**config.mk**
```make
export PLATFORM = asap7
export DESIGN_NAME = store_buffer
export DESIGN_NICKNAME = d
export VERILOG_FILES = /design/src/rtl/store_buffer.sv
export SDC_FILE = /design/constraint.sdc
export NUM_CORES = 1
export LEC_CHECK = 0
export BUFFER_PORTS_ARGS = -buffer_cell BUFx3_ASAP7_75t_R
export CAP_MARGIN = 20
export CORE_MARGIN = 2
export CORE_UTILIZATION = 38
export CORNER = WC
export CTS_CLUSTER_DIAMETER = 10
export DETAILED_ROUTE_END_ITERATION = 6
export PLACE_DENSITY = 0.59
export SLEW_MARGIN = 15
export SYNTH_ARGS = -nofsm -noshare
export SYNTH_HDL_FRONTEND = slang
export SYNTH_SLANG_ARGS = --single-unit
```
**constraint.sdc**
```tcl
# times in ps, capacitances in fF
create_clock -name clk -period 640 [get_ports clk]
set_input_delay 0 -clock clk [delete_from_list [all_inputs] [get_ports clk]]
set_output_delay 0 -clock clk [all_outputs]
set_load 0.5 [all_outputs]
```
**src/rtl/store_buffer.sv**
```systemverilog
// Posted-write store buffer between the MEM stage and data memory: in-order drain over
// a req/ack port, store-to-load forwarding from the youngest matching entry, FENCE drain.
module store_buffer #(
    parameter int unsigned DEPTH = 4,
    parameter int unsigned XLEN  = 32
) (
    input  logic                     clk,
    input  logic                     reset,
    input  logic                     st_valid,
    input  logic [XLEN-1:0]          st_addr,
    input  logic [XLEN-1:0]          st_data,
    input  logic [3:0]               st_be,
    output logic                     st_stall,
    input  logic                     ld_valid,
    input  logic [XLEN-1:0]          ld_addr,
    input  logic [3:0]               ld_be,
    output logic                     ld_hit,
    output logic [XLEN-1:0]          ld_data,
    output logic                     ld_conflict,
    input  logic                     fence_req,
    output logic                     fence_done,
    output logic                     mem_req,
    output logic [XLEN-1:0]          mem_addr,
    output logic [XLEN-1:0]          mem_wdata,
    output logic [3:0]               mem_be,
    input  logic                     mem_ack,
    output logic [$clog2(DEPTH):0]   count
);

    localparam int unsigned PW = $clog2(DEPTH);

    localparam logic [0:0] ST_RUN   = 1'b0;
    localparam logic [0:0] ST_FENCE = 1'b1;

    logic [DEPTH-1:0] ent_valid_q;
    logic [XLEN-3:0]  ent_addr_q [DEPTH];
    logic [XLEN-1:0]  ent_data_q [DEPTH];
    logic [3:0]       ent_be_q   [DEPTH];
    logic [PW-1:0]    head_q, tail_q;
    logic [PW:0]      count_q;
    logic [0:0]       state_q, state_d;

    logic enq, deq;
    logic ld_match;
    logic [3:0]      young_be;
    logic [XLEN-1:0] young_data;
    logic [PW-1:0]   scan_idx;

    // Byte offsets never matter: lookups and memory writes are word granular.
    logic unused_lsbs;
    assign unused_lsbs = ^{st_addr[1:0], ld_addr[1:0]};

    // Stall is a function of registered state only; a same-cycle ack does not free a slot.
    assign st_stall = st_valid && ((count_q == (PW+1)'(DEPTH)) || (state_q == ST_FENCE));
    assign enq      = st_valid && !st_stall;
    assign mem_req  = (count_q != '0);
    assign deq      = mem_req && mem_ack;

    assign mem_addr  = mem_req ? {ent_addr_q[head_q], 2'b00} : '0;
    assign mem_wdata = mem_req ? ent_data_q[head_q] : '0;
    assign mem_be    = mem_req ? ent_be_q[head_q] : '0;
    assign count     = count_q;

    // Walk oldest to youngest so the last match seen is the youngest.
    always_comb begin
        ld_match   = 1'b0;
        young_be   = '0;
        young_data = '0;
        scan_idx   = '0;
        for (int i = 0; i < DEPTH; i++) begin
            scan_idx = head_q + PW'(i);
            if (ent_valid_q[scan_idx] &&
                (ent_addr_q[scan_idx] == ld_addr[XLEN-1:2]) &&
                ((ent_be_q[scan_idx] & ld_be) != 4'b0000)) begin
                ld_match   = 1'b1;
                young_be   = ent_be_q[scan_idx];
                young_data = ent_data_q[scan_idx];
            end
        end
    end

    assign ld_hit      = ld_valid && ld_match && ((young_be & ld_be) == ld_be);
    assign ld_conflict = ld_valid && ld_match && !ld_hit;
    assign ld_data     = (ld_valid && ld_match) ? young_data : '0;

    assign fence_done = (state_q == ST_FENCE) && (count_q == '0);

    always_comb begin
        state_d = state_q;
        case (state_q)
            ST_RUN:   if (fence_req) state_d = ST_FENCE;
            ST_FENCE: if (count_q == '0) state_d = ST_RUN;
            default:  state_d = ST_RUN;
        endcase
    end

    always_ff @(posedge clk or negedge reset) begin
        if (!reset) begin
            ent_valid_q <= '0;
            for (int i = 0; i < DEPTH; i++) begin
                ent_addr_q[i] <= '0;
                ent_data_q[i] <= '0;
                ent_be_q[i]   <= '0;
            end
            head_q  <= '0;
            tail_q  <= '0;
            count_q <= '0;
            state_q <= ST_RUN;
        end else begin
            // Enqueue and dequeue never target the same slot: full blocks enqueue.
            if (deq) begin
                ent_valid_q[head_q] <= 1'b0;
                head_q              <= head_q + PW'(1);
            end
            if (enq) begin
                ent_valid_q[tail_q] <= 1'b1;
                ent_addr_q[tail_q]  <= st_addr[XLEN-1:2];
                ent_data_q[tail_q]  <= st_data;
                ent_be_q[tail_q]    <= st_be;
                tail_q              <= tail_q + PW'(1);
            end
            case ({enq, deq})
                2'b10:   count_q <= count_q + (PW+1)'(1);
                2'b01:   count_q <= count_q - (PW+1)'(1);
                default: count_q <= count_q;
            endcase
            state_q <= state_d;
        end
    end

endmodule

```
**asap7_excerpts/config.mk**
```make
# Some lines of asap7/config.mk
# A value set with ?= is a default, which the design's own settings replace.
export DONT_USE_CELLS          = *x1p*_ASAP7* *xp*_ASAP7*
export DONT_USE_CELLS          += SDF* ICG*
export IO_PLACER_H             ?= M4
export IO_PLACER_V             ?= M5
export MIN_ROUTING_LAYER       ?= M2
export MIN_CLK_ROUTING_LAYER   ?= M4
export MAX_ROUTING_LAYER       ?= M7
```
**asap7_excerpts/tech.lef**
```lef
# Some lines of asap7/lef/asap7_tech_1x_201209.lef
LAYER M1
  TYPE ROUTING ;
  DIRECTION VERTICAL ;
  PITCH 0.036 ;
  WIDTH 0.018 ;
END M1
LAYER M2
  TYPE ROUTING ;
  DIRECTION HORIZONTAL ;
  WIDTH 0.018 ;
  PITCH 0.045 0.036 ;
END M2
LAYER M3
  TYPE ROUTING ;
  DIRECTION VERTICAL ;
  PITCH 0.036 ;
  WIDTH 0.018 ;
END M3
LAYER M4
  TYPE ROUTING ;
  DIRECTION HORIZONTAL ;
  PITCH 0.048 ;
  WIDTH 0.024 ;
END M4
LAYER M5
  TYPE ROUTING ;
  DIRECTION VERTICAL ;
  PITCH 0.048 ;
  WIDTH 0.024 ;
END M5
LAYER M6
  TYPE ROUTING ;
  DIRECTION HORIZONTAL ;
  PITCH 0.064 ;
  WIDTH 0.032 ;
END M6
LAYER M7
  TYPE ROUTING ;
  DIRECTION VERTICAL ;
  PITCH 0.064 ;
  WIDTH 0.032 ;
  TYPE ROUTING ;
  DIRECTION VERTICAL ;
END M7
# Some lines of asap7/lef/asap7sc7p5t_28_R_1x_220121a.lef
SITE asap7sc7p5t
  CLASS CORE ;
  SIZE 0.054 BY 0.270 ;
END asap7sc7p5t
```
**asap7_excerpts/setRC.tcl**
```tcl
# Some lines of asap7/setRC.tcl
# kohm/um and fF/um, for estimates until the routed wires are extracted.
set_layer_rc -layer M2 -resistance 4.62311E-02 -capacitance 1.84542E-01
set_layer_rc -layer M3 -resistance 3.63251E-02 -capacitance 1.53955E-01
set_layer_rc -layer M4 -resistance 2.03083E-02 -capacitance 1.89434E-01
set_layer_rc -layer M5 -resistance 1.93005E-02 -capacitance 1.71593E-01
set_layer_rc -layer M6 -resistance 1.18619E-02 -capacitance 1.76146E-01
set_layer_rc -layer M7 -resistance 1.25311E-02 -capacitance 1.47030E-01
set_wire_rc -signal -resistance 3.23151E-02 -capacitance 1.73323E-01
set_wire_rc -clock -resistance 5.13971E-02 -capacitance 1.44549E-01
```
**asap7_excerpts/cells.lib**
```liberty
/* Parts of the Liberty data used for synthesis and timing (excerpt, values as in the source).
   Cells: for some kinds of gate, the type with the most instances after synthesis of run 1. Some
   cells of the worst setup path after layout of run 1 are included. Delay tables are given for some
   arcs of that path. Further tables are examples, with their first few index points only. Units and
   nominal conditions, the same in each file, are given once. Everything else is left out. */
/* asap7/lib/NLDM/asap7sc7p5t_AO_RVT_SS_nldm_211120.lib.gz */
library (asap7sc7p5t_AO_RVT_SS_nldm_211120) {
  delay_model : table_lookup;
  capacitive_load_unit (1,ff);
  leakage_power_unit : "1pW";
  time_unit : "1ps";
  voltage_unit : "1V";
  input_threshold_pct_fall : 50;
  input_threshold_pct_rise : 50;
  nom_temperature : 100;
  nom_voltage : 0.63;
  output_threshold_pct_fall : 50;
  output_threshold_pct_rise : 50;
  slew_lower_threshold_pct_fall : 10;
  slew_lower_threshold_pct_rise : 10;
  slew_upper_threshold_pct_fall : 90;
  slew_upper_threshold_pct_rise : 90;
  operating_conditions (PVT_0P63V_100C) {
    process : 1;
    temperature : 100;
    voltage : 0.63;
  }
  power_lut_template (power_template_7x7_x1) {
    variable_1 : input_transition_time;
    variable_2 : total_output_net_capacitance;
  }
  cell (AO21x1_ASAP7_75t_R) {
    area : 0.08748;
    leakage_power () {
      value : 1595.57;
    }
    pin (Y) {
      direction : output;
      function : "(A1 * A2) + (B)";
      internal_power () {
        related_pin : "B";
        when : "(!A1 * !A2)";
        rise_power (power_template_7x7_x1) {
          index_1 ("5, 10");
          index_2 ("0.72, 1.44, 2.88");
          values ( \
            "0.0825674, 0.085276, 0.087346", \
            "0.0801757, 0.0829891, 0.0852547" \
          );
        }
      }
    }
    pin (A1) {
      direction : input;
      capacitance : 0.514506;
      rise_capacitance : 0.514506;
      fall_capacitance : 0.50706;
    }
    pin (A2) {
      direction : input;
      capacitance : 0.528252;
      rise_capacitance : 0.528014;
      fall_capacitance : 0.528252;
    }
    pin (B) {
      direction : input;
      capacitance : 0.529141;
      rise_capacitance : 0.525341;
      fall_capacitance : 0.529141;
    }
  }
}
/* asap7/lib/NLDM/asap7sc7p5t_INVBUF_RVT_SS_nldm_220122.lib.gz */
library (asap7sc7p5t_INVBUF_RVT_SS_nldm_211120) {
  lu_table_template (delay_template_7x7_x1) {
    variable_1 : input_net_transition;
    variable_2 : total_output_net_capacitance;
  }
  cell (BUFx12f_ASAP7_75t_R) {
    area : 0.26244;
    pin (Y) {
      direction : output;
      function : "A";
      timing () {
        related_pin : "A";
        timing_sense : positive_unate;
        timing_type : combinational;
        cell_fall (delay_template_7x7_x1) {
          index_1 ("5, 10, 20, 40, 80, 160, 320");
          index_2 ("5.76, 11.52, 23.04, 46.08, 92.16, 184.32, 368.64");
          values ( \
            "23.6918, 27.183, 32.9669, 43.2012, 62.624, 100.929, 177.244", \
            "25.4986, 28.969, 34.8363, 45.0602, 64.4995, 102.77, 179.099", \
            "29.0593, 32.5401, 38.3437, 48.5893, 68.0338, 106.332, 182.655", \
            "35.9052, 39.4659, 45.3064, 55.5714, 74.96, 113.255, 189.539", \
            "45.8674, 49.6192, 55.7432, 66.1975, 85.6424, 123.823, 200.111", \
            "59.0847, 63.2252, 69.7302, 80.5908, 100.303, 138.447, 214.637", \
            "76.0352, 80.6907, 87.8992, 99.342, 119.361, 157.613, 233.772" \
          );
        }
      }
    }
    pin (A) {
      direction : input;
      capacitance : 2.17579;
      rise_capacitance : 2.17579;
      fall_capacitance : 2.17482;
    }
  }
}
/* asap7/lib/NLDM/asap7sc7p5t_SEQ_RVT_SS_nldm_220123.lib */
library (asap7sc7p5t_SEQ_RVT_SS_nldm_220123) {
  power_lut_template (passive_power_template_7x1) {
    variable_1 : input_transition_time;
  }
  cell (DFFASRHQNx1_ASAP7_75t_R) {
    area : 0.37908;
    leakage_power () {
      value : 4004.39;
    }
    pin (QN) {
      direction : output;
      function : "IQN";
    }
    pin (CLK) {
      direction : input;
      capacitance : 0.433982;
      rise_capacitance : 0.433982;
      fall_capacitance : 0.433396;
      internal_power () {
        when : "(!D * !RESETN * !SETN * !QN)";
        rise_power (passive_power_template_7x1) {
          index_1 ("5, 10, 20");
          values ( \
            "0.212268, 0.210696, 0.208206" \
          );
        }
      }
    }
    pin (D) {
      direction : input;
      capacitance : 0.527811;
      rise_capacitance : 0.527811;
      fall_capacitance : 0.521693;
    }
    pin (RESETN) {
      direction : input;
      capacitance : 0.704025;
      rise_capacitance : 0.704025;
      fall_capacitance : 0.701066;
    }
    pin (SETN) {
      direction : input;
      capacitance : 1.02641;
      rise_capacitance : 1.02641;
      fall_capacitance : 1.0259;
    }
    ff (IQN,IQNN) {
      clear : "!SETN";
      clocked_on : "CLK";
      next_state : "!D";
      preset : "!RESETN";
    }
  }
}
/* asap7/lib/NLDM/asap7sc7p5t_SIMPLE_RVT_SS_nldm_211120.lib.gz */
library (asap7sc7p5t_SIMPLE_RVT_SS_nldm_211120) {
  lu_table_template (delay_template_7x7_x1) {
    variable_1 : input_net_transition;
    variable_2 : total_output_net_capacitance;
  }
  cell (AND2x2_ASAP7_75t_R) {
    area : 0.08748;
    leakage_power () {
      value : 2258.46;
    }
    pin (Y) {
      direction : output;
      function : "(A * B)";
    }
    pin (A) {
      direction : input;
      capacitance : 0.447496;
      rise_capacitance : 0.447496;
      fall_capacitance : 0.437154;
    }
    pin (B) {
      direction : input;
      capacitance : 0.490388;
      rise_capacitance : 0.489888;
      fall_capacitance : 0.490388;
    }
  }
  cell (AND3x1_ASAP7_75t_R) {
    area : 0.08748;
    pin (Y) {
      direction : output;
      function : "(A * B * C)";
      timing () {
        related_pin : "C";
        timing_sense : positive_unate;
        timing_type : combinational;
        cell_fall (delay_template_7x7_x1) {
          index_1 ("5, 10, 20, 40, 80, 160, 320");
          index_2 ("0.72, 1.44, 2.88, 5.76, 11.52, 23.04, 46.08");
          values ( \
            "22.2503, 26.3126, 33.6725, 47.818, 75.7973, 131.546, 242.895", \
            "23.9155, 27.985, 35.3525, 49.5007, 77.4837, 133.234, 244.59", \
            "27.5578, 31.6213, 39.0076, 53.1707, 81.1565, 136.908, 248.266", \
            "34.0864, 38.1808, 45.5834, 59.8117, 87.7952, 143.568, 254.912", \
            "43.0254, 47.39, 55.0023, 69.3299, 97.2715, 153.021, 264.387", \
            "54.7418, 59.4017, 67.3127, 81.7449, 109.914, 165.753, 277.107", \
            "69.2285, 74.5931, 82.9468, 97.5858, 125.737, 181.645, 293.199" \
          );
        }
      }
    }
    pin (A) {
      direction : input;
      capacitance : 0.548668;
      rise_capacitance : 0.547046;
      fall_capacitance : 0.548668;
    }
    pin (B) {
      direction : input;
      capacitance : 0.511133;
      rise_capacitance : 0.511133;
      fall_capacitance : 0.501984;
    }
    pin (C) {
      direction : input;
      capacitance : 0.510343;
      rise_capacitance : 0.510343;
      fall_capacitance : 0.499426;
    }
  }
  cell (NAND2x1_ASAP7_75t_R) {
    area : 0.08748;
    leakage_power () {
      value : 1019.9;
    }
    pin (Y) {
      direction : output;
      function : "(!A) + (!B)";
    }
    pin (A) {
      direction : input;
      capacitance : 0.924899;
      rise_capacitance : 0.924899;
      fall_capacitance : 0.89242;
    }
    pin (B) {
      direction : input;
      capacitance : 0.924444;
      rise_capacitance : 0.924352;
      fall_capacitance : 0.924444;
    }
  }
  cell (NOR2x1_ASAP7_75t_R) {
    area : 0.08748;
    leakage_power () {
      value : 1352.53;
    }
    pin (Y) {
      direction : output;
      function : "(!A * !B)";
    }
    pin (A) {
      direction : input;
      capacitance : 0.940205;
      rise_capacitance : 0.913092;
      fall_capacitance : 0.940205;
    }
    pin (B) {
      direction : input;
      capacitance : 0.955654;
      rise_capacitance : 0.955654;
      fall_capacitance : 0.953931;
    }
  }
  cell (OR5x1_ASAP7_75t_R) {
    area : 0.11664;
    pin (Y) {
      direction : output;
      function : "(A) + (B) + (C) + (D) + (E)";
      timing () {
        related_pin : "C";
        timing_sense : positive_unate;
        timing_type : combinational;
        cell_fall (delay_template_7x7_x1) {
          index_1 ("5, 10, 20, 40, 80, 160, 320");
          index_2 ("0.72, 1.44, 2.88, 5.76, 11.52, 23.04, 46.08");
          values ( \
            "67.2311, 74.3255, 85.5181, 103.583, 134.48, 191.606, 303.324", \
            "68.2751, 75.3588, 86.5638, 104.606, 135.54, 192.641, 304.344", \
            "70.1291, 77.1945, 88.3659, 106.487, 137.389, 194.478, 306.2", \
            "73.5133, 80.5999, 91.7795, 109.844, 140.758, 197.896, 309.604", \
            "80.0134, 87.1486, 98.3086, 116.329, 147.309, 204.452, 316.158", \
            "89.2119, 96.6654, 108.36, 126.848, 158.507, 215.865, 327.598", \
            "103.04, 110.902, 123.088, 142.452, 174.522, 232.659, 344.902" \
          );
        }
      }
    }
    pin (A) {
      direction : input;
      capacitance : 0.483058;
      rise_capacitance : 0.483058;
      fall_capacitance : 0.480976;
    }
    pin (B) {
      direction : input;
      capacitance : 0.434739;
      rise_capacitance : 0.428503;
      fall_capacitance : 0.434739;
    }
    pin (C) {
      direction : input;
      capacitance : 0.433194;
      rise_capacitance : 0.425076;
      fall_capacitance : 0.433194;
    }
    pin (D) {
      direction : input;
      capacitance : 0.434474;
      rise_capacitance : 0.424912;
      fall_capacitance : 0.434474;
    }
    pin (E) {
      direction : input;
      capacitance : 0.47167;
      rise_capacitance : 0.461119;
      fall_capacitance : 0.47167;
    }
  }
}
```
# Cells and area after synthesis of run 1, for the excerpt's cell types
# synth_cell_usage
cell_type	n	total_area_um2
AO21x1	480	41.990
AND2x2	332	29.043
NOR2x1	308	26.944
DFFASRHQNx1	276	104.626
NAND2x1	215	18.808
AND3x1	19	1.662
OR5x1	11	1.283
types not in the excerpt (38)	1271	128.654
total	2912	353.011

# Slew, load and delay along the final worst setup path of run 1
# Loads are pin plus wire capacitance. Wire resistance can move a delay away from a plain table lookup.
# layout_path_start
path_kind	register to output
launch_clock_arrival_ps	142.8
# layout_arcs
cell_type	pins	edges	wire_delay_in_ps	in_slew_ps	fanout	output_load_fF	arc_delay_ps	t_out_ps
DFFASRHQNx1	CLK to QN	rise to fall	0.0	22.1	3	2.50	106.4	249.1
BUFx3	A to Y	fall to fall	0.1	56.6	1	2.93	44.8	294.1
BUFx12f	A to Y	fall to fall	0.6	19.1	4	10.87	31.0	325.7
BUFx12f	A to Y	fall to fall	2.4	19.9	7	3.74	27.7	355.8
AND2x2	A to Y	fall to fall	0.4	10.9	1	0.63	29.0	385.2
AO21x2	B to Y	fall to fall	0.1	11.9	4	2.64	44.5	429.7
AND3x1	C to Y	fall to fall	0.4	24.9	1	0.57	28.3	458.4
OR4x1	C to Y	fall to fall	0.0	13.5	1	2.42	70.5	528.9
OR4x1	A to Y	fall to fall	0.5	40.8	3	2.59	71.6	601.0
OR4x1	A to Y	fall to fall	0.4	42.5	1	0.71	57.8	659.2
OR5x1	C to Y	fall to fall	0.1	22.0	1	1.13	74.4	733.7
OA211x2	B to Y	fall to fall	0.2	30.4	1	0.61	57.7	791.6
OA21x2	B to Y	fall to fall	0.0	20.0	1	0.89	28.6	820.2
OR4x1	B to Y	fall to fall	0.1	14.8	2	4.04	77.8	898.1
AND3x2	C to Y	fall to fall	1.6	58.7	1	0.69	41.4	941.1
BUFx3	A to Y	fall to fall	0.1	11.5	1	0.85	25.6	966.8
# layout_path_end
t_arrival_ps	966.9
required_ps	640.0
setup_slack_ps	-326.9

==> results of run 1 <==
-- report_power, final --
group          internal, W  switching (W)  total [W]
Combinational      0.00187        0.00155    0.00343
Sequential        0.000695       0.000177   0.000872
Clock             0.000238       0.000208   0.000446
-- Yosys cell counts (2+ instances only) --
cell	instances
AO21x1	480
AND2x2	332
NOR2x1	308
DFFASRHQNx1	276
NAND2x1	215
BUFx2	201
INVx1	201
OA21x2	173
OA211x2	154
AOI21x1	82
OAI21x1	66
XNOR2x2	47
AO221x1	36
OR2x2	35
OR3x1	34
BUFx3	30
AO22x1	25
AO211x2	22
OR4x1	21
AO32x1	20
AND3x1	19
OAI22x1	18
AOI22x1	15
AND4x1	13
AOI211x1	11
OA22x2	11
OR5x1	11
AND5x1	9
NOR3x1	9
AOI221x1	8
BUFx6f	6
NAND3x1	5
BUFx4f	4
OA222x2	3
AO33x2	2
-- per-stage QoR --
| stage | hold slack [ps] | instance area, µm² | utilization | instances |
|---|---|---|---|---|
| final | 6.25 | 466 | 0.506 | 4412 |
| after global routing | 3.57 | 466 | 0.506 | 4412 |
| after CTS | 0.783 | 463 | 0.503 | 4401 |
| after detailed placement | 20.7 | 414 | 0.450 | 3927 |
| after global placement | 21.8 | 414 | 0.450 | 3927 |
| after floorplan | -28.2 | 366 | - | 3188 |
-- state kept, by name (all words and copies together), names as in the netlist --
register,cells
head_q,2
ent_data_q,128
ent_addr_q,120
count,3
ent_be_q,16
ent_valid_q,4
tail_q,2
state_q,1
-- worst reg2reg max path: stages (launching register included) --
cell and delay (ps):
DFFASRHQNx1 117, NAND2x1 36, OA21x2 48, AND2x2 46, AND3x1 102, BUFx6f 81
NOR2x1 67, AO21x1 37, BUFx2 29
-- cells in the final DEF (no fill, tap or decap), types with 26 or more instances in the layout --
master and count:
NOR2x1 308, TIEHIx1 276, BUFx6f 49, OR2x2 35, AO221x1 36, OAI21x1 66
AO21x1 476, AND2x2 317, DFFASRHQNx1 276, OR3x1 33, NAND2x1 213, INVx1 199
BUFx3 271, OA21x2 173, BUFx2 774, BUFx16f 26, AOI21x1 82, XNOR2x2 47
OA211x2 154
-- worst max-delay path by stage --
stage / startpoint / end / slack (ps) / depth (start not counted)
final: head_q[0]$_DFFE_PN0P_ / ld_conflict / -327 / 15
after CTS: head_q[0]$_DFFE_PN0P_ / ld_conflict / -319 / 14
after detailed placement: head_q[0]$_DFFE_PN0P_ / ld_conflict / -164 / 14
after global routing: head_q[0]$_DFFE_PN0P_ / ld_conflict / -347 / 15
after global placement: head_q[0]$_DFFE_PN0P_ / ld_conflict / -162 / 14
after floorplan: head_q[0]$_DFFE_PN0P_ / ld_conflict / -59 / 13
-- cells by family after synthesis --
group	synth area share
flip-flops	0.296
buffers and inverters	0.0781
other	0.000248
AND/OR/NAND/NOR	0.258
AO/OA/AOI/OAI	0.345
XOR/XNOR	0.0218
-- routing by layer --
metal,GRT usage,vias up,routed length [µm]
M7,0,-,0
M6,0,0,0
M5,0.0204,4,314
M4,0.0257,209,1190
M3,0.217,1870,5280
M2,0.261,17900,4340
M1,-,12200,-
-- area by class of cell --
class | instances | area, µm²
clock buffers | 28 | 8.18
clock inverters | 20 | 4.93
fillers | 5241 | 454
inverters | 203 | 9.46
multi-input cells | 2191 | 222
flip-flops and latches | 276 | 105
well taps | 281 | 8.19
tie cells | 278 | 12.2
repair buffers | 1135 | 96.1
-- timing repair --
action                                  in CTS  in global routing
hold buffers                               416                  0
endpoints found under the setup margin      66                 68
setup buffers                                3                  6
hold endpoints to repair                   552                  0
gates cloned                                 7                  5
pin swaps                                   10                 27
==> flow_metrics.py, run 1 <==
metrics = {
    "clock_network": {
        "clkSinkCount": 276,
        "clockBufferDepth": 3,
        "root_buffer": "BUFx8",
        "clk_pin_slew_ps": 22,
        "htree_levels": 1,
        "clock_latency_ps": 144,
        "cts_buffers": 26,
        "cts_tree": "done",
    },
    "worst_setup_path": {
        "path_class": "register to output pin",
        "end_kind": "output pin",
        "worstRegToRegCells": 8,
        "r2r-end": "ent_be_q[12]$_DFFE_PN0P_",
        "crit_path_top_delay_cell": "DFFASRHQNx1",
        "arrival_ps": 967,
        "path_max_fanout": 7,
        "crit_buf_inv": 4,
        "cp-start-kind": "register",
        "r2r_slack_ps": 66,
        "cp_top_family": "simple AND/OR/NAND/NOR gates",
        "cp_data_required_time_ps": 640,
        "regToRegStartpoint": "count[0]$_DFFE_PN0P_",
        "critPathMostFrequentCell": "OR4x1",
        "crit_chain": "BUFx3 -> BUFx12f -> BUFx12f -> AND2x2 -> AO21x2 -> AND3x1 -> OR4x1 -> OR4x1 -> OR4x1 -> OR5x1 -> OA211x2 -> OA21x2 -> OR4x1 -> AND3x2 -> BUFx3",
        "slowest_delay_ps": 106,
    },
    "outcome": {
        "outcome": "finished with violations",
        "violations": "setup timing",
    },
    "floorplanning": {
        "rows": 112,
        "dieArea_mm2": 0.00119,
        "die_w_um": 34.5,
        "core-area_um2": 919,
        "io-pin-count": 218,
        "die_y_um": 34.5,
        "start_util": 0.384,
    },
    "yosys": {
        "yosysWarnings": 1,
        "yosys.area.top_type": "DFFASRHQNx1",
        "syn_area_um2": 353,
        "syn_inst": 2912,
        "ys_ff_latch": 276,
        "synth_ff_type": "DFFASRHQNx1",
        "synthArstFlopShare": 1.00,
        "netlist_top_cells_area": "DFFASRHQNx1 (30%), AO21x1 (12%), AND2x2 (8.2%)",
        "synth_top_area_share": 0.296,
        "ys_seq_area_frac": 0.296,
        "syn_area_per_cell_um2": 0.121,
        "yosysUniqueCellTypes": 45,
    },
    "grt": {
        "grt_max_degree": 114,
        "grt_use_total": 0.108,
        "grt_pass1_vias": 28500,
        "grt_pass1_wl_um": 16300,
        "grt_overflow": 0,
    },
    "finish": {
        "syn2layout_area_growth_pct": 31.9,
        "drive_above_1_share": 0.480,
        "n_antenna_cell": 0,
        "fin_nets": 4221,
    },
    "placement": {
        "dp_hpwl_um": 7940,
        "port_buffers": 211,
        "dpl_worst_slack_ps": -164,
        "gp_congestion": 0.637,
    },
    "routing": {
        "drtAntennaViolNets": 0,
        "avgRoutedWirePerCell_um": 2.52,
        "vias": 32200,
        "via_per_inst": 7.29,
        "drc_errors": 0,
        "drtIter0Drc": 739,
        "firstDrtPassIters": 4,
        "wl_um": 11100,
    },
    "timing": {
        "finalCritPeriodShare": 1.51,
        "report.final.slew_viol_count": 0,
        "fmax_mhz": 1030,
        "finalSetupViolations": 45,
        "hold_viol": 0,
        "rsz0062_at_grt": "yes",
        "worst_slack_ps": -327,
        "tightest_slew_ps": 245,
        "fin_crit_ps": 967,
        "fin_skew_ps": 11.9,
        "slew-limit-headroom": 0.233,
        "tns_ps": -10734,
    },
    "power": {
        "leakagePower_nw": 5160,
        "pwr_density_cell_mw_per_mm2": 10200,
        "ir_worst_vdd_v": 0.00341,
        "power_w": 0.00475,
    },
    "worst_hold_path": {
        "hold_depth": 6,
        "hold_path_end": "ent_addr_q[95]$_DFFE_PN0P_",
        "hold_path_class": "input port to register",
        "hp-start": "st_addr[7]",
    },
    "job": {
        "cap_viol_max_count": 0,
    },
}
Note: power is estimated with default switching activity, not from simulation.
==> run 2, diff against run 1 <==
ABC_AREA = 1   (was default)
PLACE_DENSITY = 0.58   (was 0.59)
SLEW_MARGIN = default   (was 15)
==> run 2 against run 1 <==
The flow still finishes with violations (setup timing). Final cell count increased by 29%. Final area increased by 23%. Sequential cell count unchanged. Clock power decreased by 3%. Core utilization decreased by 0.50 points. Synthesized area increased by 24%. Register-to-register slack got worse by 15 ps. Maximum frequency increased by 2.6%. Synthesized cell count increased by 33%. Non-clock buffer count increased by 348. Critical endpoint is now ld_hit.
==> flow_metrics.py, run 2 <==
metrics = {
    "routing": {
        "avgRoutedWirePerCell_um": 2.47,
        "via_per_inst": 6.98,
        "drtIter0Drc": 681,
        "wl_um": 14100,
        "route.top_layer_used": "M6",
        "drtAntennaViolNets": 0,
        "drt-m2-wl_um": 5170,
        "drc_errors": 0,
        "firstDrtPassIters": 4,
        "vias": 39800,
        "wl_m4_um": 1650,
        "m3_length_um": 6940,
    },
    "timing": {
        "rsz0062_at_grt": "yes",
        "fin_crit_ps": 942,
        "tns_ps": -12935,
        "fin_skew_ps": 17.0,
        "slew-limit-headroom": 0.246,
        "finalCritPeriodShare": 1.47,
        "fmax_mhz": 1060,
        "hold_viol": 0,
        "worst_slack_ps": -302,
        "finalSetupViolations": 67,
        "report.final.slew_viol_count": 0,
        "hold_slack_ps": 9.42,
        "tightest_slew_ps": 241,
    },
    "yosys": {
        "ys_ff_latch": 276,
        "syn_area_um2": 439,
        "synthArstFlopShare": 1.00,
        "yosys.area.top_type": "DFFASRHQNx1",
        "syn_area_per_cell_um2": 0.114,
        "synth_top_area_share": 0.238,
        "yosysMostFrequentCell": "NOR2x1",
        "synth_ff_type": "DFFASRHQNx1",
        "synth_common_cells": "NOR2x1 (749), NAND2x1 (625), AO21x1 (581), AND2x2 (292), DFFASRHQNx1 (276)",
        "yosysUniqueCellTypes": 37,
        "ys_seq_area_frac": 0.238,
        "netlist_top_cells_area": "DFFASRHQNx1 (24%), NOR2x1 (15%), NAND2x1 (12%)",
        "syn_inst": 3864,
        "yosysWarnings": 1,
    },
    "worst_setup_path": {
        "cp-start-kind": "register",
        "arrival_ps": 942,
        "end_kind": "output pin",
        "r2r-end": "ent_data_q[46]$_DFFE_PN0P_",
        "regToRegStartpoint": "count[0]$_DFFE_PN0P_",
        "worstRegToRegCells": 8,
        "worstSetupStartpoint": "head_q[0]$_DFFE_PN0P_",
        "cp_top_family": "simple AND/OR/NAND/NOR gates",
        "critPathMostFrequentCell": "NAND2x1",
        "path_class": "register to output pin",
        "path_depth": 21,
        "crit_buf_inv": 7,
        "r2r_slack_ps": 51,
        "cp_data_required_time_ps": 640,
        "crit_path_top_delay_cell": "DFFASRHQNx1",
        "path_max_fanout": 6,
        "crit_chain": "BUFx3 -> BUFx12f -> BUFx12f -> BUFx6f -> NAND2x1 -> AOI21x1 -> NOR2x1 -> NAND2x1 -> NAND2x1 -> NOR2x1 -> NAND2x1 -> NOR2x1 -> NAND2x1 -> NOR3x2 -> INVx3 -> AND2x2 -> AOI21x1 -> BUFx3 -> OAI21x1 -> NOR3x1 -> BUFx3",
        "crit_end": "ld_hit",
        "slowest_delay_ps": 112,
    },
    "floorplanning": {
        "core-area_mm2": 0.00114,
        "dieArea_mm2": 0.00144,
        "io-pin-count": 218,
        "start_util": 0.383,
        "die_y_um": 38.0,
        "rows": 125,
        "die_w_um": 38.0,
    },
    "finish": {
        "top_register": "ent_data_q",
        "syn2layout_area_growth_pct": 30.8,
        "nFillCells": 6598,
        "final_cell_mix": "BUFx2 (1042), NOR2x1 (741), NAND2x1 (615)",
        "largestRegisters": "ent_data_q x128, ent_addr_q x120, ent_be_q x16",
        "drive_above_1_share": 0.379,
        "layout.cells.most_common": "BUFx2",
        "n_antenna_cell": 0,
        "multi_input_area_um2": 303,
        "fin_nets": 5483,
        "register_area_um2": 105,
        "largest_reg_flops": 128,
    },
    "placement": {
        "port_buffers": 211,
        "dp_hpwl_um": 10900,
        "gp_congestion": 0.623,
        "dpl_worst_slack_ps": -158,
    },
    "power": {
        "ir_worst_vdd_v": 0.00481,
        "pwr_density_cell_mw_per_mm2": 11800,
        "leakagePower_nw": 6200,
    },
    "clock_network": {
        "clk_pin_slew_ps": 23,
        "cts_tree": "done",
        "htree_levels": 1,
        "clock_latency_ps": 147,
        "clockBufferDepth": 3,
        "clkSinkCount": 276,
        "root_buffer": "BUFx8",
        "cts_buffers": 25,
    },
    "outcome": {
        "outcome": "finished with violations",
        "violations": "setup timing",
    },
    "grt": {
        "grt_overflow": 0,
        "grt_pass1_wl_um": 20600,
        "grt_use_total": 0.114,
        "grt_max_degree": 109,
        "grt_pass1_vias": 35000,
    },
    "worst_hold_path": {
        "hold_path_class": "input port to asynchronous set/reset pin",
    },
    "job": {
        "cap_viol_max_count": 0,
    },
}
run 2: changes by cell type in the layout (fill, tap and decap cells not counted), sizes merged, moves of 101 or more:
cell and change:
NOR2 +441, OA211 -153, AO21 +101, OAI21 +208, NAND2 +412, BUF +349
OA21 -118, AOI21 +140
run 2: final cells by class:
| class | instances | share of cell area |
|---|---|---|
| Timing Repair Buffer | 1483 | 0.216 |
| Inverter | 190 | 0.0150 |
| Tie cell | 278 | 0.0212 |
| Tap cell | 313 | 0.0159 |
| Clock buffer | 29 | 0.0143 |
| Clock inverter | 17 | 0.00620 |
| Sequential cell | 276 | 0.182 |
| Timing Repair inverter | 1 | 0.000559 |
| Multi-Input combinational cell | 3118 | 0.528 |
run 2: per-layer routing:
layer  vias to the layer above  global-route usage
M6                           0                   0
M1                       15300                   -
M4                         237              0.0342
M2                       22100               0.265
M5                           4              0.0166
M3                        2221               0.237
M7                           -                   0
run 2: metrics by stage:
step,utilization,total power [W],instance area (µm²),instances
final,0.501,0.00680,574,5705
after floorplan,-,0.00463,453,4140
after global placement,0.455,0.00605,521,5187
after CTS,0.499,0.00674,571,5680
after global routing,0.501,0.00706,574,5705
after detailed placement,0.455,0.00607,521,5187
run 2: power by group:
part	internal (W)	switching (W)
clock network	0.000234	0.000197
registers	0.000726	0.000218
logic	0.00258	0.00283
run 2: how the worst min path moves through the flow:
stage,start,to,slack [ps],depth (start not counted)
floorplan,reset,count[0]$_DFFE_PN0P_,-28,0
global placement,reset,ent_addr_q[84]$_DFFE_PN0P_,15,1
detailed placement,reset,ent_addr_q[84]$_DFFE_PN0P_,16,1
CTS,st_addr[17],ent_addr_q[105]$_DFFE_PN0P_,2,7
global route,mem_ack,head_q[0]$_DFFE_PN0P_,9,7
finish,reset,ent_addr_q[84]$_DFFE_PN0P_,9,6
run 2: timing repair:
item	CTS	global route
pin swaps	14	26
setup buffers	27	21
hold buffers	414	0
hold endpoints to repair	448	0
endpoints found under the setup margin	73	69
gates cloned	6	4
run 2: tightest hold or removal path, cell delays in order:
cell    delay, ps
BUFx2          19
BUFx2          23
BUFx2          24
BUFx12         28
BUFx2          42
BUFx8          63
run 2: kinds of logic after synthesis:
| family | share of synthesized area |
|---|---|
| buffers and inverters | 0.0740 |
| DFF | 0.238 |
| xor gates and xnor gates | 0.0110 |
| AOI/OAI and AO/OA | 0.278 |
| and+or+nand+nor | 0.399 |
| other | 0.000199 |
